This run uses the IHP SG13G2 PDK with a modified .lib file. The gates' delay, capacitance and power values were changed, so the results differ from those of the original IHP SG13G2. The other PDK files (.lef, .gds, wire RC) are unchanged.

### src/rtl/fir_pkg.sv
// fir_pkg: shared definitions for the FIR datapath.
//   DEF_DATA_WIDTH / DEF_TAPS : default sample width and tap count, also
//                               used when instantiating the MAC stage.
//   sample_t                  : signed sample/coefficient type.
//   tapState_t                : tap-line FSM states. ST_FLUSH exists only
//                               when FIR_TAPLINE_FLUSH_EN is defined.
package fir_pkg;

  localparam int DEF_DATA_WIDTH = 13;
  localparam int DEF_TAPS       = 8;

  typedef logic signed [DEF_DATA_WIDTH-1:0] sample_t;

`ifdef FIR_TAPLINE_FLUSH_EN
  typedef enum logic [1:0] {
    ST_FILL  = 2'd0,
    ST_RUN   = 2'd1,
    ST_FLUSH = 2'd2
  } tapState_t;
`else
  typedef enum logic [1:0] {
    ST_FILL  = 2'd0,
    ST_RUN   = 2'd1
  } tapState_t;
`endif

endpackage : fir_pkg

### src/rtl/fir_tap_line_coef_bank.sv
// fir_coef_bank: double-buffered coefficient storage for the FIR tap line.
//   CLK, RST_n      : clock, asynchronous active-low reset.
//   i_coefWe        : write i_coefData into shadow entry i_coefAddr.
//   i_coefAddr      : shadow write index; indices >= TAPS are dropped.
//   i_coefData      : signed coefficient value.
//   i_coefCommit    : copy the whole shadow bank into the active bank.
//   o_h[0:TAPS-1]   : active coefficients.
module fir_coef_bank
  import fir_pkg::*;
#(
  parameter int DATA_WIDTH = DEF_DATA_WIDTH,
  parameter int TAPS       = DEF_TAPS
) (
  input  logic                         CLK,
  input  logic                         RST_n,
  input  logic                         i_coefWe,
  input  logic [$clog2(TAPS)-1:0]      i_coefAddr,
  input  logic signed [DATA_WIDTH-1:0] i_coefData,
  input  logic                         i_coefCommit,
  output logic signed [DATA_WIDTH-1:0] o_h [0:TAPS-1]
);

  logic signed [DATA_WIDTH-1:0] r_shadow [0:TAPS-1];
  logic signed [DATA_WIDTH-1:0] r_active [0:TAPS-1];

  // A write landing in the same cycle as a commit is forwarded straight
  // into the active bank so the commit always sees the newest value.
  always_ff @(posedge CLK or negedge RST_n) begin
    if (!RST_n) begin
      for (int i = 0; i < TAPS; i++) begin
        r_shadow[i] <= '0;
        r_active[i] <= '0;
      end
    end else begin
      for (int i = 0; i < TAPS; i++) begin
        if (i_coefWe && (int'(i_coefAddr) == i)) begin
          r_shadow[i] <= i_coefData;
        end
        if (i_coefCommit) begin
          r_active[i] <= (i_coefWe && (int'(i_coefAddr) == i)) ? i_coefData : r_shadow[i];
        end
      end
    end
  end

  assign o_h = r_active;

endmodule : fir_coef_bank

### src/rtl/fir_tap_line.sv
// fir_tap_line: input stage of the FIR datapath. Shifts accepted samples
// into a TAPS-deep delay line and strobes WIN_VALID for one cycle after
// each acceptance once the line is full.
//   CLK, RST_n          : clock, asynchronous active-low reset.
//   DIN/DIN_VALID       : sample input; accepted when DIN_VALID && DIN_READY.
//   DIN_READY           : decode of the FSM state only.
//   COEF_WE/ADDR/DATA   : shadow coefficient write port.
//   COEF_COMMIT         : shadow -> active coefficient copy.
//   FLUSH               : flush request (used only with the macro below).
//   TP_W[0:TAPS-1]      : tap window, index 0 = newest sample.
//   H[0:TAPS-1]         : active coefficients.
//   WIN_VALID           : registered one-cycle window strobe.
// Optional feature: define FIR_TAPLINE_FLUSH_EN to enable the FLUSH state.
module fir_tap_line
  import fir_pkg::*;
#(
  parameter int DATA_WIDTH = DEF_DATA_WIDTH,
  parameter int TAPS       = DEF_TAPS
) (
  input  logic                         CLK,
  input  logic                         RST_n,
  input  logic signed [DATA_WIDTH-1:0] DIN,
  input  logic                         DIN_VALID,
  output logic                         DIN_READY,
  input  logic                         COEF_WE,
  input  logic [$clog2(TAPS)-1:0]      COEF_ADDR,
  input  logic signed [DATA_WIDTH-1:0] COEF_DATA,
  input  logic                         COEF_COMMIT,
  input  logic                         FLUSH,
  output logic signed [DATA_WIDTH-1:0] TP_W [0:TAPS-1],
  output logic signed [DATA_WIDTH-1:0] H [0:TAPS-1],
  output logic                         WIN_VALID
);

  localparam int CW = $clog2(TAPS + 1);
  localparam logic [CW-1:0] FULL_COUNT = CW'(TAPS);

  tapState_t r_state;
  tapState_t w_nextState;

  logic [CW-1:0]                r_count;
  logic [CW-1:0]                w_countNext;
  logic signed [DATA_WIDTH-1:0] r_tapLine [0:TAPS-1];
  logic                         r_winValid;
  logic                         w_accept;
  logic                         w_shiftZero;
  logic                         w_clearLine;

`ifdef FIR_TAPLINE_FLUSH_EN
  localparam int FW = (TAPS > 2) ? $clog2(TAPS - 1) : 1;
  localparam logic [FW-1:0] FLUSH_LAST = FW'(TAPS - 2);
  logic [FW-1:0] r_flushCnt;
`else
  logic w_unusedFlush;
  assign w_unusedFlush = FLUSH;
`endif

  // Fill counter saturates at TAPS so RUN keeps strobing every acceptance.
  assign w_countNext = (r_count == FULL_COUNT) ? r_count : r_count + 1'b1;

  always_comb begin
    w_nextState = r_state;
    w_accept    = 1'b0;
    w_shiftZero = 1'b0;
    w_clearLine = 1'b0;
    case (r_state)
      ST_FILL: begin
        w_accept = DIN_VALID;
        if (DIN_VALID && (w_countNext == FULL_COUNT)) begin
          w_nextState = ST_RUN;
        end
      end
      ST_RUN: begin
        w_accept = DIN_VALID;
`ifdef FIR_TAPLINE_FLUSH_EN
        if (FLUSH) begin
          w_nextState = ST_FLUSH;
        end
`endif
      end
`ifdef FIR_TAPLINE_FLUSH_EN
      // TAPS-1 strobed cycles: the first TAPS-2 shift a zero in, the last
      // one clears the whole line (the only non-zero tap left would be
      // dropped by the clear anyway) and returns to FILL.
      ST_FLUSH: begin
        if (r_flushCnt == FLUSH_LAST) begin
          w_clearLine = 1'b1;
          w_nextState = ST_FILL;
        end else begin
          w_shiftZero = 1'b1;
        end
      end
`endif
      default: begin
        w_nextState = ST_FILL;
      end
    endcase
  end

  always_ff @(posedge CLK or negedge RST_n) begin
    if (!RST_n) begin
      r_state    <= ST_FILL;
      r_count    <= '0;
      r_winValid <= 1'b0;
      for (int i = 0; i < TAPS; i++) begin
        r_tapLine[i] <= '0;
      end
`ifdef FIR_TAPLINE_FLUSH_EN
      r_flushCnt <= '0;
`endif
    end else begin
      r_state    <= w_nextState;
      r_winValid <= (w_accept && (w_countNext == FULL_COUNT)) || w_shiftZero || w_clearLine;
      if (w_accept) begin
        r_count      <= w_countNext;
        r_tapLine[0] <= DIN;
        for (int i = 1; i < TAPS; i++) begin
          r_tapLine[i] <= r_tapLine[i-1];
        end
      end
`ifdef FIR_TAPLINE_FLUSH_EN
      if (w_shiftZero) begin
        r_flushCnt   <= r_flushCnt + 1'b1;
        r_tapLine[0] <= '0;
        for (int i = 1; i < TAPS; i++) begin
          r_tapLine[i] <= r_tapLine[i-1];
        end
      end
      if (w_clearLine) begin
        r_flushCnt <= '0;
        r_count    <= '0;
        for (int i = 0; i < TAPS; i++) begin
          r_tapLine[i] <= '0;
        end
      end
`endif
    end
  end

`ifdef FIR_TAPLINE_FLUSH_EN
  assign DIN_READY = (r_state != ST_FLUSH);
`else
  assign DIN_READY = 1'b1;
`endif

  assign TP_W      = r_tapLine;
  assign WIN_VALID = r_winValid;

  fir_coef_bank #(
    .DATA_WIDTH (DATA_WIDTH),
    .TAPS       (TAPS)
  ) coefBank (
    .CLK          (CLK),
    .RST_n        (RST_n),
    .i_coefWe     (COEF_WE),
    .i_coefAddr   (COEF_ADDR),
    .i_coefData   (COEF_DATA),
    .i_coefCommit (COEF_COMMIT),
    .o_h          (H)
  );

endmodule : fir_tap_line

### config.mk
export PLATFORM = ihp-sg13g2
export DESIGN_NAME = fir_tap_line
export DESIGN_NICKNAME = d
export VERILOG_FILES = /design/src/rtl/fir_pkg.sv /design/src/rtl/fir_tap_line_coef_bank.sv /design/src/rtl/fir_tap_line.sv
export SDC_FILE = /design/constraint.sdc
export NUM_CORES = 1
export LEC_CHECK = 0
export ABC_AREA = 1
export BUFFER_PORTS_ARGS = -buffer_cell sg13g2_buf_1
export CAP_MARGIN = 20
export CORE_AREA = 18 18 257 260
export DETAILED_ROUTE_END_ITERATION = 8
export DIE_AREA = 0 0 275 278
export HOLD_SLACK_MARGIN = 0.05
export LIB_FILES = /design/modified/sg13g2_stdcell_typ_1p20V_25C.lib
export SLEW_MARGIN = 20
export SYNTH_ARGS = -nofsm -noshare
export SYNTH_HDL_FRONTEND = slang
export SYNTH_SLANG_ARGS = --single-unit
### constraint.sdc
create_clock -name CLK -period 0.8 [get_ports CLK]
set_input_delay 0.12 -clock CLK [delete_from_list [all_inputs] [get_ports CLK]]
set_output_delay 0.12 -clock CLK [all_outputs]
set_load 0.05 [all_outputs]
### ihp-sg13g2_excerpts/config.mk
# From ihp-sg13g2/config.mk (excerpt)
# The design's config.mk overrides what is set with ?=.
export DONT_USE_CELLS += \
sg13g2_lgcp_1 \
sg13g2_sighold \
sg13g2_slgcp_1 \
sg13g2_dfrbp_2
export IO_PLACER_V ?= Metal2
export IO_PLACER_H ?= Metal3
export MIN_ROUTING_LAYER    ?= Metal2
export MAX_ROUTING_LAYER    ?= Metal5
### ihp-sg13g2_excerpts/tech.lef
# From ihp-sg13g2/lef/sg13g2_tech.lef (excerpt)
LAYER Metal2
  TYPE ROUTING ;
  DIRECTION VERTICAL ;
  PITCH 0.48 ;
  WIDTH 0.20 ;
END Metal2
LAYER Metal3
  TYPE ROUTING ;
  DIRECTION HORIZONTAL ;
  PITCH 0.42 ;
  WIDTH 0.20 ;
END Metal3
LAYER Metal4
  TYPE ROUTING ;
  DIRECTION VERTICAL ;
  PITCH 0.48 ;
  WIDTH 0.20 ;
END Metal4
LAYER Metal5
  TYPE ROUTING ;
  DIRECTION HORIZONTAL ;
  PITCH 0.42 ;
  WIDTH 0.20 ;
END Metal5
# From ihp-sg13g2/lef/sg13g2_stdcell.lef (excerpt)
SITE CoreSite
  CLASS CORE ;
  SIZE 0.48 BY 3.78 ;
END CoreSite
### ihp-sg13g2_excerpts/setRC.tcl
# From ihp-sg13g2/setRC.tcl (excerpt)
# Resistance in kohm and capacitance in pF, per um of wire. Final timing uses extracted values instead.
set_layer_rc -layer Metal2 -resistance 2.53519E-03 -capacitance 1.69121E-04
set_layer_rc -layer Metal3 -resistance 1.54329E-03 -capacitance 1.82832E-04
set_layer_rc -layer Metal4 -resistance 6.31424E-04 -capacitance 1.66454E-04
set_layer_rc -layer Metal5 -resistance 6.84051E-04 -capacitance 8.57431E-05
set_wire_rc -signal -resistance 2.07259E-03 -capacitance 1.73072E-04
set_wire_rc -clock -resistance 2.48603E-03 -capacitance 1.44812E-04
### ihp-sg13g2_excerpts/modified/cells.lib
/* modified .lib (not the original values) */
/* An excerpt, not the whole library; the values are the modified ones that the flow read. Cells:
   for some kinds of gate, the type with the most instances after synthesis of run 1. Some cells of
   the worst setup path after synthesis of run 1 are included. Delay tables are given for some arcs
   of that path, cut to the rows and columns near its slews and loads. Further tables are examples,
   with their first few index points only. Other cells, attributes and tables are omitted. */
/* /design/modified/sg13g2_stdcell_typ_1p20V_25C.lib (modified) */
library (sg13g2_stdcell_typ_1p20V_25C) {
  delay_model : table_lookup;
  capacitive_load_unit (1,pf);
  leakage_power_unit : "1pW";
  time_unit : "1ns";
  voltage_unit : "1V";
  nom_voltage : 1.2;
  power_lut_template (POWER_7x7ds1) {
    variable_1 : input_transition_time;
    variable_2 : total_output_net_capacitance;
  }
  lu_table_template (TIMING_DELAY_7x7ds1) {
    variable_1 : input_net_transition;
    variable_2 : total_output_net_capacitance;
  }
  power_lut_template (passive_POWER_7x1ds1) {
    variable_1 : input_transition_time;
  }
  cell (sg13g2_buf_16) {
    area : 45.36;
    pin (X) {
      direction : "output";
      function : "A";
      timing () {
        related_pin : "A";
        timing_sense : positive_unate;
        timing_type : combinational;
        cell_fall (TIMING_DELAY_7x7ds1) {
          index_1 ("0.0186, 0.0966");
          index_2 ("0.001, 0.3744");
          values ( \
            "0.0530232, 0.10883", \
            "0.0841319, 0.141026" \
          );
        }
      }
    }
    pin (A) {
      direction : "input";
      capacitance : 0.0254044;
      rise_capacitance : 0.0258303;
      fall_capacitance : 0.0249784;
    }
  }
  cell (sg13g2_buf_2) {
    area : 9.072;
    cell_leakage_power : 161.575;
    pin (X) {
      direction : "output";
      function : "A";
    }
    pin (A) {
      direction : "input";
      capacitance : 0.0039027;
      rise_capacitance : 0.00396787;
      fall_capacitance : 0.00383752;
    }
  }
  cell (sg13g2_dfrbpq_1) {
    area : 48.9888;
    cell_leakage_power : 474.78;
    pin (Q) {
      direction : "output";
      function : "IQ";
      timing () {
        related_pin : "CLK";
        timing_sense : non_unate;
        timing_type : rising_edge;
        cell_rise (TIMING_DELAY_7x7ds1) {
          index_1 ("0.0186, 0.0966");
          index_2 ("0.001, 0.0234");
          values ( \
            "0.112545, 0.15952", \
            "0.139596, 0.186985" \
          );
        }
      }
    }
    pin (CLK) {
      direction : "input";
      capacitance : 0.00365598;
      rise_capacitance : 0.00391954;
      fall_capacitance : 0.00334848;
      internal_power () {
        rise_power (passive_POWER_7x1ds1) {
          index_1 ("0.0186, 0.0966, 0.174");
          values ( \
            "0.0086165, 0.00831519, 0.00833578" \
          );
        }
      }
    }
    pin (D) {
      direction : "input";
      capacitance : 0.0018739;
      rise_capacitance : 0.00186058;
      fall_capacitance : 0.00188723;
    }
    pin (RESET_B) {
      direction : "input";
      capacitance : 0.00671439;
      rise_capacitance : 0.0067275;
      fall_capacitance : 0.00670346;
    }
    ff (IQ,IQN) {
      clear : "RESET_B'";
      clocked_on : "CLK";
      next_state : "D";
    }
  }
  cell (sg13g2_inv_1) {
    area : 5.4432;
    cell_leakage_power : 77.4939;
    pin (Y) {
      direction : "output";
      function : "!(A)";
    }
    pin (A) {
      direction : "input";
      capacitance : 0.00352696;
      rise_capacitance : 0.00359062;
      fall_capacitance : 0.00346332;
    }
  }
  cell (sg13g2_inv_4) {
    area : 10.8864;
    pin (Y) {
      direction : "output";
      function : "!(A)";
      timing () {
        related_pin : "A";
        timing_sense : negative_unate;
        timing_type : combinational;
        cell_rise (TIMING_DELAY_7x7ds1) {
          index_1 ("0.0186, 0.0966");
          index_2 ("0.001, 0.0936, 0.156");
          values ( \
            "0.020052, 0.101292, 0.153379", \
            "0.0372792, 0.152189, 0.206292" \
          );
        }
      }
    }
    pin (A) {
      direction : "input";
      capacitance : 0.013802;
      rise_capacitance : 0.0140494;
      fall_capacitance : 0.0135544;
    }
  }
  cell (sg13g2_mux2_1) {
    area : 18.144;
    cell_leakage_power : 263.583;
    pin (X) {
      direction : "output";
      function : "(!S*A0)+(S*A1)";
      timing () {
        related_pin : "A0";
        timing_sense : positive_unate;
        timing_type : combinational;
        cell_rise (TIMING_DELAY_7x7ds1) {
          index_1 ("0.0186, 0.0966, 0.174");
          index_2 ("0.001, 0.0234, 0.039");
          values ( \
            "0.06221, 0.117818, 0.152772", \
            "0.0901744, 0.146045, 0.181074", \
            "0.109204, 0.165778, 0.20092" \
          );
        }
      }
      internal_power () {
        related_pin : "S";
        rise_power (POWER_7x7ds1) {
          index_1 ("0.0186, 0.0966");
          index_2 ("0.001, 0.0234");
          values ( \
            "0.00662604, 0.00690388", \
            "0.00655936, 0.00682311" \
          );
        }
      }
    }
    pin (A0) {
      direction : "input";
      capacitance : 0.00336447;
      rise_capacitance : 0.00341584;
      fall_capacitance : 0.00331308;
    }
    pin (A1) {
      direction : "input";
      capacitance : 0.00349038;
      rise_capacitance : 0.00354155;
      fall_capacitance : 0.00343921;
    }
    pin (S) {
      direction : "input";
      capacitance : 0.00611088;
      rise_capacitance : 0.00616687;
      fall_capacitance : 0.00605488;
    }
  }
  cell (sg13g2_nand2_1) {
    area : 7.2576;
    cell_leakage_power : 71.4961;
    pin (Y) {
      direction : "output";
      function : "!(A*B)";
      internal_power () {
        related_pin : "B";
        rise_power (POWER_7x7ds1) {
          index_1 ("0.0186, 0.0966, 0.174");
          index_2 ("0.001, 0.0234");
          values ( \
            "0.00107416, 0.00115541", \
            "0.000990158, 0.00108045", \
            "0.00105422, 0.00104649" \
          );
        }
      }
    }
    pin (A) {
      direction : "input";
      capacitance : 0.00282821;
      rise_capacitance : 0.00286909;
      fall_capacitance : 0.00278734;
    }
    pin (B) {
      direction : "input";
      capacitance : 0.00291856;
      rise_capacitance : 0.00303411;
      fall_capacitance : 0.002803;
    }
  }
  cell (sg13g2_nand2_2) {
    area : 10.8864;
    pin (Y) {
      direction : "output";
      function : "!(A*B)";
      timing () {
        related_pin : "A";
        timing_sense : negative_unate;
        timing_type : combinational;
        cell_fall (TIMING_DELAY_7x7ds1) {
          index_1 ("0.0186, 0.0966, 0.174");
          index_2 ("0.001, 0.0468, 0.078");
          values ( \
            "0.0247055, 0.114353, 0.173537", \
            "0.0433111, 0.151198, 0.2111", \
            "0.0538089, 0.1832, 0.246777" \
          );
        }
      }
    }
    pin (A) {
      direction : "input";
      capacitance : 0.00547979;
      rise_capacitance : 0.00557054;
      fall_capacitance : 0.00538905;
    }
    pin (B) {
      direction : "input";
      capacitance : 0.00559887;
      rise_capacitance : 0.00583326;
      fall_capacitance : 0.00536447;
    }
  }
  cell (sg13g2_nor2_1) {
    area : 7.2576;
    cell_leakage_power : 151.75;
    pin (Y) {
      direction : "output";
      function : "!(A+B)";
      timing () {
        related_pin : "A";
        timing_sense : negative_unate;
        timing_type : combinational;
        cell_rise (TIMING_DELAY_7x7ds1) {
          index_1 ("0.0186, 0.0966, 0.174");
          index_2 ("0.001, 0.0234");
          values ( \
            "0.0494985, 0.204042", \
            "0.0774205, 0.240767", \
            "0.0925922, 0.272811" \
          );
        }
      }
    }
    pin (A) {
      direction : "input";
      capacitance : 0.00343597;
      rise_capacitance : 0.00340376;
      fall_capacitance : 0.00346817;
    }
    pin (B) {
      direction : "input";
      capacitance : 0.00329854;
      rise_capacitance : 0.00338183;
      fall_capacitance : 0.00321523;
    }
  }
  cell (sg13g2_o21ai_1) {
    area : 9.072;
    cell_leakage_power : 120.308;
    pin (Y) {
      direction : "output";
      function : "!((A1+A2)*B1)";
      timing () {
        related_pin : "A2";
        timing_sense : negative_unate;
        timing_type : combinational;
        cell_rise (TIMING_DELAY_7x7ds1) {
          index_1 ("0.0186, 0.0966, 0.174");
          index_2 ("0.001, 0.0234, 0.039");
          values ( \
            "0.0391841, 0.144964, 0.216903", \
            "0.0588913, 0.168835, 0.24101", \
            "0.0727231, 0.192153, 0.264621" \
          );
        }
      }
    }
    pin (A1) {
      direction : "input";
      capacitance : 0.00354013;
      rise_capacitance : 0.00363739;
      fall_capacitance : 0.00344287;
    }
    pin (A2) {
      direction : "input";
      capacitance : 0.00350763;
      rise_capacitance : 0.00370392;
      fall_capacitance : 0.00331134;
    }
    pin (B1) {
      direction : "input";
      capacitance : 0.00337011;
      rise_capacitance : 0.0034646;
      fall_capacitance : 0.00327562;
    }
  }
  cell (sg13g2_or2_1) {
    area : 9.072;
    cell_leakage_power : 163.151;
    pin (X) {
      direction : "output";
      function : "(A+B)";
    }
    pin (A) {
      direction : "input";
      capacitance : 0.0033575;
      rise_capacitance : 0.00334465;
      fall_capacitance : 0.00337034;
    }
    pin (B) {
      direction : "input";
      capacitance : 0.00312408;
      rise_capacitance : 0.00319459;
      fall_capacitance : 0.00305357;
    }
  }
  cell (sg13g2_or2_2) {
    area : 10.8864;
    pin (X) {
      direction : "output";
      function : "(A+B)";
      timing () {
        related_pin : "B";
        timing_sense : positive_unate;
        timing_type : combinational;
        cell_fall (TIMING_DELAY_7x7ds1) {
          index_1 ("0.0186, 0.0966, 0.174");
          index_2 ("0.001, 0.0468, 0.078");
          values ( \
            "0.0765321, 0.129165, 0.15431", \
            "0.0995345, 0.152331, 0.177684", \
            "0.118265, 0.17201, 0.197527" \
          );
        }
      }
    }
    pin (A) {
      direction : "input";
      capacitance : 0.00334028;
      rise_capacitance : 0.00332434;
      fall_capacitance : 0.00335624;
    }
    pin (B) {
      direction : "input";
      capacitance : 0.00310574;
      rise_capacitance : 0.003177;
      fall_capacitance : 0.00303446;
    }
  }
  cell (sg13g2_tiehi) {
    area : 7.2576;
    cell_leakage_power : 53.4208;
    pin (L_HI) {
      direction : "output";
      function : "1";
    }
  }
  cell (sg13g2_xnor2_1) {
    area : 14.5152;
    cell_leakage_power : 163.604;
    pin (Y) {
      direction : "output";
      function : "!(A^B)";
      timing () {
        related_pin : "A";
        timing_sense : non_unate;
        timing_type : combinational;
        cell_rise (TIMING_DELAY_7x7ds1) {
          index_1 ("0.0186, 0.0966");
          index_2 ("0.001, 0.0234, 0.039");
          values ( \
            "0.0571159, 0.195736, 0.290164", \
            "0.0860347, 0.229512, 0.324323" \
          );
        }
      }
    }
    pin (A) {
      direction : "input";
      capacitance : 0.00668993;
      rise_capacitance : 0.00672943;
      fall_capacitance : 0.00665043;
    }
    pin (B) {
      direction : "input";
      capacitance : 0.00605509;
      rise_capacitance : 0.00608044;
      fall_capacitance : 0.00602974;
    }
  }
}
(results with the modified .lib)
; The excerpt's cells in the synthesized netlist of run 1
[synth_cells_by_type]
columns = cell, count, total_area_um2
row1 = dfrbpq_1, 317, 15529.4
row2 = nand2_1, 239, 1734.6
row3 = o21ai_1, 178, 1614.8
row4 = inv_1, 110, 598.8
row5 = mux2_1, 100, 1814.4
row6 = nand2_2, 30, 326.6
row7 = buf_2, 23, 208.7
row8 = buf_16, 6, 272.2
row9 = or2_1, 5, 45.4
row10 = or2_2, 4, 43.5
row11 = inv_4, 2, 21.8
row12 = xnor2_1, 1, 14.5
row13 = nor2_1, 1, 7.3
row14 = tiehi, 1, 7.3
row15 = types not in the excerpt (7), 75, 910.8
row16 = all cells, 1092, 23149.9

; Worst setup path after synthesis of run 1, arc by arc
; Ideal clock, no wire load.
[synth_path_start]
path_kind = input port to flip-flop
port_arrival_ns = 0.1200
[synth_arcs]
columns = cell, arc, edge_in_out, in_slew_ns, load_pF, arc_delay_ns
row1 = inv_4, A -> Y, fall -> rise, 0.0000, 0.0056, 0.0196
row2 = nand2_2, A -> Y, rise -> fall, 0.0122, 0.0128, 0.0459
row3 = or2_2, B -> X, fall -> fall, 0.0433, 0.0126, 0.0971
row4 = buf_8, A -> X, fall -> fall, 0.0318, 0.0667, 0.0777
row5 = buf_16, A -> X, fall -> fall, 0.0340, 0.0331, 0.0640
row6 = o21ai_1, A2 -> Y, fall -> rise, 0.0191, 0.0074, 0.0697
row7 = nand2_2, A -> Y, rise -> fall, 0.0739, 0.0054, 0.0477
row8 = nand2_2, A -> Y, fall -> rise, 0.0345, 0.0019, 0.0228
[synth_path_end]
arrival_time_ns = 0.5644
required_ns = 0.7164
slack_ns = 0.1520

(results with the modified .lib)
==> impl_metrics.py, run 1 <==
metrics = {
    "power": {
        "vdd_drop_max_v": 0.0544,
        "power.leakage_nw": 1840,
        "p_total_w": 0.0411,
        "p_per_area_nw_per_um2": 1450,
    },
    "setup_path": {
        "critPathLaunchType": "flip-flop",
        "critical_path.slowest_cell": "buf_1",
        "crit_family": "buffers and inverters",
        "max_stage_delay_ps": 190,
        "crit_path_max_fanout": 2,
        "end_kind": "output port",
        "worstPathArrival_ps": 630,
        "required_ps": 680,
        "worstPathCellList": "buf_1",
        "cp_num_buf_inv": 1,
        "crit_type": "reg -> out",
    },
    "sta": {
        "period_needed_ps": 755,
        "setup_viol": 0,
        "setup-tns-final_ps": 0,
        "fin_crit_sh_pct": 94.4,
        "holdWs_ps": 118,
        "fmax_mhz": 1320,
        "drv_fanout": 0,
        "hold_violations": 0,
        "worst-slew-pin-transition_ps": 240,
        "max_slew_margin_pct": 90.4,
        "rsz0062_at_grt": "no",
        "skew_ps": 6.85,
        "maxSlewViolCount": 0,
    },
    "clock_network": {
        "cts-buffers-inserted": 49,
        "insertion_delay_ps": 290,
        "htreeDepth": 3,
        "cts.sinks": 317,
        "cts.reportedPaths.clkPinSlew_ps": 20,
        "cts_tree": "built",
        "post_cts.repair.setup_buffers": 0,
        "ctsRootBufferMaster": "buf_8",
        "clock_path_buffers": 3,
    },
    "detailed_routing": {
        "drc": 0,
        "vias_per_cell": 5.75,
        "highest_layer": "Metal4",
        "wl_metal2_um": 25000,
        "metal4_length_um": 841,
        "dr.pass1.iters": 4,
        "wl_um": 46100,
        "routedWlPerCell_um": 30.3,
        "first_iter_violations": 345,
        "metal3_length_um": 20300,
        "ant_nets": 0,
        "vias": 8752,
    },
    "layout": {
        "num-fill-cells": 3101,
        "final_common_cell": "dfrbpq_1",
        "layout.nets": 1559,
        "antennaDiodeCount": 0,
        "final_area_um2": 28400,
        "seq_area_um2": 15500,
        "multi_input_area_um2": 5970,
        "mostFrequentLayoutCells": "dfrbpq_1, buf_1, nand2_1",
        "layout-drive-gt1-share_pct": 15.7,
        "syn_to_final_growth_pct": 22.8,
        "final_util_pct": 50.0,
    },
    "hold_path": {
        "hold_path_class": "in -> reg",
    },
    "placed_design": {
        "gp_congestion": 0.559,
        "placed_area_um2": 26100,
        "dp_hpwl_um": 36300,
        "numPortBuffers": 242,
    },
    "global_routing": {
        "grt_pass1_vias": 9314,
        "grtUsageTotal_pct": 7.81,
        "grt_max_degree": 9,
        "overflow": 0,
        "grt_antenna_before_repair": 0,
        "grt_pass1_wl_um": 69200,
    },
    "synth": {
        "synth_compound_area_share_pct": 6.98,
        "synth.mux.area_fraction_pct": 7.84,
        "yosys-top-cells-area": "dfrbpq_1, mux2_1, nand2_1",
        "synth.ff_latch_count": 317,
        "syn_inst": 1092,
        "synth_nets": 1127,
        "synth_xor_area_share_pct": 0.0627,
        "synth_comb_area_leader": "simple AND/OR/NAND/NOR gates",
        "synth_area_leader_cell": "dfrbpq_1",
        "synth_top_area_share_pct": 67.1,
        "yosysWarnings": 1,
        "syn_area_per_cell_um2": 21.2,
        "syn_area_um2": 23100,
        "ys_seq_area_share_pct": 67.1,
        "yosys.area_share.simple_pct": 10.9,
        "synth.distinct_cells": 21,
    },
    "die": {
        "die_h_um": 278,
        "die-area_um2": 76500,
        "ioPinCount": 245,
        "die_w_um": 275,
        "taps": 0,
        "start_util_pct": 40.7,
        "rows": 63,
        "core-area_um2": 56800,
    },
    "run_status": {
        "status": "finished, final reports clean",
    },
    "job": {
        "cap_viol_max_count": 0,
    },
}
==> cell families after synthesis <==
| family | count (synthesis) |
|---|---|
| and+or+nand+nor | 320 |
| DFF | 317 |
| AOI/OAI and AO/OA | 178 |
| buffers and inverters | 175 |
| muxes | 100 |
| xor gates and xnor gates | 1 |
| other | 1 |
==> layout make-up <==
type | count | share of cell area, %
repair buffers | 442 | 14.9
inverters | 114 | 2.23
multi-input cells | 599 | 21.0
clock buffers | 50 | 7.21
tie cells | 1 | 0.0255
flip-flops and latches | 317 | 54.6
==> power by group <==
part	switching, W	total (W)	internal (W)
Clock	0.00561	0.0117	0.00613
Combinational	0.00631	0.00807	0.00176
Sequential	0.00136	0.0213	0.0199
==> sequential cells by signal, summed over array words and instances, names as in the netlist <==
register,cells
WIN_VALID,1
TP_W,104
r_count,4
coefBank.r_shadow,104
coefBank.o_h,104
==> synth_stat cells <==
cell type / n
buf_16: 6
or2_2: 4
buf_4: 13
tiehi: 1
nand2_1: 239
inv_2: 2
nor2_1: 1
nand4_1: 1
buf_2: 23
inv_4: 2
nand2_2: 30
xnor2_1: 1
o21ai_1: 178
nand2b_1: 39
inv_1: 110
buf_1: 7
buf_8: 12
dfrbpq_1: 317
nand3_1: 1
mux2_1: 100
or2_1: 5
==> layer usage <==
layer,vias to the layer above,GRT usage (%)
Metal5,-,0
Metal4,0,0
Metal3,101,12.4
Metal2,4047,19.6
Metal1,4604,-
==> per-stage QoR <==
stage | worst slack [ps] | instances
2_1_floorplan | 152 | 1092
3_3_place_gp | -55.8 | 1456
3_5_place_dp | -101 | 1460
4_1_cts | 3.11 | 1523
5_1_grt | 0.107 | 1523
6_report | 45.1 | 1523
==> timing repair <==
action                     CTS  global route
setup endpoints to repair    7            34
resized for setup            7            34
hold buffers                13             0
gates cloned                 0             0
hold endpoints to repair    13             0
pin swaps                    0             0
==> path summary, 6_finish.rpt <==
check / from / end / slack, ps / cells after the start
worst min-delay path: COEF_DATA[0] / coefBank.r_shadow[65] / 120 / 3
worst max register to register: r_count[1] / WIN_VALID / 170 / 5
min in group asynchronous: RST_n / coefBank.r_shadow[31] / 180 / 2
worst min register to register: coefBank.o_h[91] / coefBank.o_h[91] / 210 / 2
max in group asynchronous: RST_n / TP_W[86] / 210 / 5
worst max-delay path: coefBank.o_h[86] / H[86] / 50 / 1
(Power assumes the default switching activity.)
==> run 2, diff against run 1 <==
CTS_BUF_LIST = sg13g2_buf_4   (was default)
(results with the modified .lib)
==> impl_metrics.py, run 2 (synthesis gave the netlist of run 1 again) <==
metrics = {
    "run_status": {
        "status": "finished, final reports clean",
    },
    "power": {
        "netSwitchingFraction_pct": 33.3,
        "power.leakage_nw": 1790,
        "p_total_w": 0.0386,
        "p_switching_w": 0.0129,
        "p_clk_share_pct": 17.1,
        "power.share.sequential_pct": 56.7,
        "p_comb_share_pct": 26.2,
        "vdd_drop_max_v": 0.0199,
        "p_per_area_nw_per_um2": 1280,
        "p_int_w": 0.0258,
    },
    "die": {
        "die_h_um": 278,
        "rows": 63,
        "taps": 0,
        "die_w_um": 275,
        "start_util_pct": 40.7,
        "ioPinCount": 245,
        "core-area_um2": 56800,
        "die-area_um2": 76500,
    },
    "setup_path": {
        "end_kind": "output port",
        "worstPathArrival_ps": 630,
        "crit_family": "flip-flops",
        "cp_num_buf_inv": 1,
        "worstPathCellList": "buf_8",
        "reg2reg_setup_slack_ps": 160,
        "crit_type": "reg -> out",
        "max_stage_delay_ps": 180,
        "critical_path.slowest_cell": "dfrbpq_1",
        "critPathLaunchType": "flip-flop",
        "required_ps": 680,
        "crit_path_max_fanout": 2,
    },
    "clock_network": {
        "cts.sinks": 317,
        "ctsRootBufferMaster": "buf_4",
        "clock_path_buffers": 3,
        "htreeDepth": 3,
        "cts-buffers-inserted": 54,
        "insertion_delay_ps": 360,
        "cts.reportedPaths.clkPinSlew_ps": 50,
        "cts_tree": "built",
    },
    "detailed_routing": {
        "routedWlPerCell_um": 31.2,
        "vias": 8975,
        "dr.pass1.iters": 5,
        "vias_per_cell": 5.73,
        "wl_um": 48900,
        "first_iter_violations": 378,
        "drc": 0,
        "ant_nets": 0,
    },
    "global_routing": {
        "grt_antenna_before_repair": 0,
        "grt_max_degree": 9,
        "grtUsageTotal_pct": 7.82,
        "grt_pass1_vias": 9416,
        "overflow": 0,
        "grt_pass1_wl_um": 69500,
    },
    "layout": {
        "final_area_um2": 30100,
        "syn_to_final_growth_pct": 30.1,
        "final_common_cell": "nand2_1",
        "mostFrequentLayoutCells": "nand2_1, dfrbpq_1, o21ai_1",
        "antennaDiodeCount": 0,
        "num-fill-cells": 2974,
        "final_util_pct": 53.0,
        "layout-drive-gt1-share_pct": 33.1,
        "layout.nets": 1568,
    },
    "sta": {
        "fin_crit_sh_pct": 93.4,
        "worst-slew-pin-transition_ps": 242,
        "rsz0062_at_grt": "yes",
        "fmax_mhz": 1340,
        "maxSlewViolCount": 0,
        "drv_fanout": 0,
        "max_slew_margin_pct": 90.4,
        "period_needed_ps": 747,
        "hold_violations": 0,
        "skew_ps": 17.1,
        "setup_viol": 0,
    },
    "hold_path": {
        "hold_path_class": "in -> reg",
    },
    "job": {
        "cap_viol_max_count": 0,
    },
    "placed_design": {
        "dp_hpwl_um": 36300,
        "numPortBuffers": 242,
        "placed_area_um2": 26100,
        "gp_congestion": 0.559,
    },
}
==> run 2: cell count changes in the layout (fill, tap and decap cells not counted) <==
| cell | before | now |
|---|---|---|
| inv_1 | 110 | 132 |
| buf_2 | 92 | 73 |
| inv_4 | 2 | 4 |
| dlygate4sd3_1 | 13 | 16 |
| buf_1 | 278 | 111 |
| dfrbpq_1 | 317 | 222 |
| inv_2 | 2 | 9 |
| buf_16 | 41 | 1 |
| dfrbpq_2 | 0 | 95 |
| buf_8 | 40 | 159 |
| buf_4 | 28 | 143 |
==> run 2: what timing repair did <==
| item | 4_1_cts | 5_1_grt |
|---|---|---|
| setup buffers | 0 | 1 |
| hold buffers | 15 | 1 |
| setup endpoints to repair | 208 | 188 |
| endpoints found under the hold margin | 18 | 1 |
| gates resized for setup | 231 | 389 |
==> run 2: path summary, 6_finish.rpt <==
| kind | from | to | depth (start not counted) |
|---|---|---|---|
| hold / removal | COEF_DATA[4] | coefBank.r_shadow[30] | 3 |
| max in group asynchronous | RST_n | TP_W[34] | 5 |
| setup reg to reg | r_count[1] | WIN_VALID | 5 |
| hold reg to reg | coefBank.o_h[76] | coefBank.o_h[76] | 2 |
| min in group asynchronous | RST_n | coefBank.r_shadow[31] | 2 |
| setup / recovery | coefBank.o_h[67] | H[67] | 1 |
==> run 2: layout make-up <==
class	instances	area [µm²]	share of cell area, %
Clock buffer	57	827	2.75
Clock inverter	31	192	0.639
Tie cell	1	7.26	0.0241
Sequential cell	317	15700	52.1
Timing Repair Buffer	446	6770	22.5
Inverter	114	635	2.11
Multi-Input combinational cell	599	5970	19.8
==> run 2: per-layer routing <==
metal | up-vias | wire [µm] | GRT usage [%]
Metal4 | 0 | 812 | 0.0509
Metal3 | 93 | 20800 | 12.4
Metal1 | 4662 | - | -
Metal2 | 4220 | 27300 | 19.6
Metal5 | - | 0 | 0
==> run 2: metrics by stage <==
step	setup TNS, ps	cells	setup slack (ps)	hold WS, ps
after floorplan	0	1092	152	190
after global placement	-1030	1456	-55.8	203
after detailed placement	-6350	1460	-101	205
after CTS	0	1563	0.233	52.1
after global routing	-119	1565	-15.3	63.8
final	0	1565	53.1	77.6
==> run 2: power groups by stage <==
stage	logic (W)	clock network [W]	registers [W]
floorplan	0.00195	0	0.0246
global placement	0.00793	0	0.0213
detailed placement	0.00803	0	0.0214
CTS	0.00855	0.00666	0.0213
global route	0.0107	0.00731	0.0222
finish	0.0101	0.00660	0.0219
==> run 3, diff against run 2 <==
BUFFER_PORTS_ARGS = -buffer_cell sg13g2_buf_2   (was -buffer_cell sg13g2_buf_1)
CORE_AREA = 20 20 259 262   (was 18 18 257 260)
DIE_AREA = 0 0 279 282   (was 0 0 275 278)
HOLD_SLACK_MARGIN = 0.06   (was 0.05)
(results with the modified .lib)
==> impl_metrics.py, run 3 (synthesis gave the netlist of run 1 again) <==
metrics = {
    "global_routing": {
        "grt_antenna_before_repair": 0,
        "grt_pass1_vias": 9356,
        "grt_pass1_wl_um": 69900,
        "grt_max_degree": 9,
        "grtUsageTotal_pct": 7.70,
        "overflow": 0,
    },
    "layout": {
        "mostFrequentLayoutCells": "nand2_1, buf_8, dfrbpq_1",
        "num-fill-cells": 2890,
        "multi_input_area_um2": 5980,
        "syn_to_final_growth_pct": 33.0,
        "seq_area_um2": 15700,
        "final_area_um2": 30800,
        "layout-drive-gt1-share_pct": 36.3,
        "antennaDiodeCount": 0,
        "layout.nets": 1563,
        "final_common_cell": "nand2_1",
    },
    "power": {
        "vdd_drop_max_v": 0.0231,
        "p_clk_share_pct": 16.9,
        "power.share.sequential_pct": 56.4,
        "p_int_w": 0.0262,
        "p_switching_w": 0.0130,
        "p_total_w": 0.0392,
        "netSwitchingFraction_pct": 33.2,
        "p_per_area_nw_per_um2": 1270,
        "p_comb_share_pct": 26.8,
        "power.leakage_nw": 1780,
    },
    "sta": {
        "period_needed_ps": 781,
        "rsz0062_at_grt": "yes",
        "hold_violations": 0,
        "setup_viol": 0,
        "drv_fanout": 0,
        "worst-slew-pin-transition_ps": 230,
        "skew_ps": 13.8,
        "fmax_mhz": 1280,
        "max_slew_margin_pct": 90.8,
        "maxSlewViolCount": 0,
        "fin_crit_sh_pct": 97.6,
    },
    "detailed_routing": {
        "dr.pass1.iters": 4,
        "ant_nets": 0,
        "routedWlPerCell_um": 31.9,
        "wl_um": 49900,
        "first_iter_violations": 316,
        "drc": 0,
        "vias": 8858,
        "vias_per_cell": 5.67,
    },
    "setup_path": {
        "crit_family": "buffers and inverters",
        "critPathLaunchType": "input pin",
        "end_kind": "flip-flop",
        "crit_type": "in -> reg",
        "critical_path.slowest_cell": "dlygate4sd3_1",
        "crit_path_max_fanout": 7,
        "cp_num_buf_inv": 4,
        "path_common_cell": "nand2_1",
        "max_stage_delay_ps": 330,
        "worstPathArrival_ps": 1050,
        "worstPathCellList": "dlygate4sd3_1 -> buf_2 -> inv_2 -> nand2_2 -> or2_1 -> buf_1 -> o21ai_1 -> nand2_1 -> nand2_1",
        "required_ps": 1070,
    },
    "clock_network": {
        "ctsRootBufferMaster": "buf_4",
        "insertion_delay_ps": 360,
        "clock_path_buffers": 3,
        "htreeDepth": 3,
        "cts.sinks": 317,
        "cts_tree": "built",
        "cts-buffers-inserted": 54,
        "cts.reportedPaths.clkPinSlew_ps": 50,
    },
    "die": {
        "die_h_um": 282,
        "core-area_um2": 56800,
        "die_w_um": 279,
        "rows": 63,
        "ioPinCount": 245,
        "taps": 0,
        "die-area_um2": 78700,
        "start_util_pct": 40.7,
    },
    "hold_path": {
        "hold_path_class": "in -> reg",
    },
    "placed_design": {
        "placed_area_um2": 26400,
        "numPortBuffers": 242,
        "gp_congestion": 0.560,
        "dp_hpwl_um": 36600,
    },
    "run_status": {
        "status": "finished, final reports clean",
    },
    "job": {
        "cap_viol_max_count": 0,
    },
}
## run 3: power by group through the flow
stage | Clock, W | Sequential (W) | Combinational [W]
4_1_cts | 0.00664 | 0.0213 | 0.00865
5_1_grt | 0.00726 | 0.0224 | 0.0111
2_1_floorplan | 0 | 0.0246 | 0.00195
6_report | 0.00661 | 0.0221 | 0.0105
3_3_place_gp | 0 | 0.0214 | 0.00834
3_5_place_dp | 0 | 0.0214 | 0.00844
## run 3: per-stage QoR
stage / TNS (ps) / hold WS (ps) / setup slack (ps) / utilization (%) / cells
6_report: 0 / 83.6 / 18.9 / 54.2 / 1563
5_1_grt: -58.1 / 66.5 / -7.41 / 54.2 / 1563
4_1_cts: 0 / 70.2 / 0.0855 / 49.2 / 1555
3_5_place_dp: -4550 / 207 / -124 / 46.4 / 1440
3_3_place_gp: -4.38 / 204 / -4.38 / 46.4 / 1438
2_1_floorplan: 0 / 190 / 152 / - / 1092
## run 3: metal layers
| layer | vias to the layer above | wire (µm) | global-route usage, % |
|---|---|---|---|
| Metal4 | 3 | 925 | 0 |
| Metal2 | 4121 | 28100 | 19.3 |
| Metal5 | - | 7 | 0 |
| Metal3 | 94 | 20900 | 12.2 |
| Metal1 | 4640 | - | - |
## run 3: worst paths after layout
| path | depth (start not counted) | slack, ps | startpoint | to |
|---|---|---|---|---|
| worst max-delay path | 9 | 20 | COEF_ADDR[1] | coefBank.o_h[28] |
| worst min-delay path | 3 | 80 | COEF_DATA[8] | coefBank.r_shadow[21] |
| worst max register to register | 5 | 170 | r_count[1] | WIN_VALID |
| worst min register to register | 2 | 220 | coefBank.r_shadow[19] | coefBank.r_shadow[19] |
| max in group asynchronous | 5 | 130 | RST_n | coefBank.r_shadow[79] |
| min in group asynchronous | 3 | 110 | RST_n | coefBank.r_shadow[74] |
## run 3: worst register-to-register path: cells and delay by family (launching register included)
kind	cells	stage delay, ps
and+or+nand+nor	5	350
DFF	1	180
## run 3: area by class of cell
| type | instances | area share [%] |
|---|---|---|
| tie cells | 1 | 0.0236 |
| clock buffers | 57 | 2.69 |
| repair buffers | 441 | 24.0 |
| flip-flops and latches | 317 | 51.1 |
| multi-input cells | 599 | 19.4 |
| clock inverters | 34 | 0.654 |
| inverters | 114 | 2.06 |
## run 3: what timing repair did
action                     CTS  global route
hold buffers                24             5
setup buffers                0             3
setup endpoints to repair   29           212
gates resized for setup     37           459
hold endpoints to repair    59             4
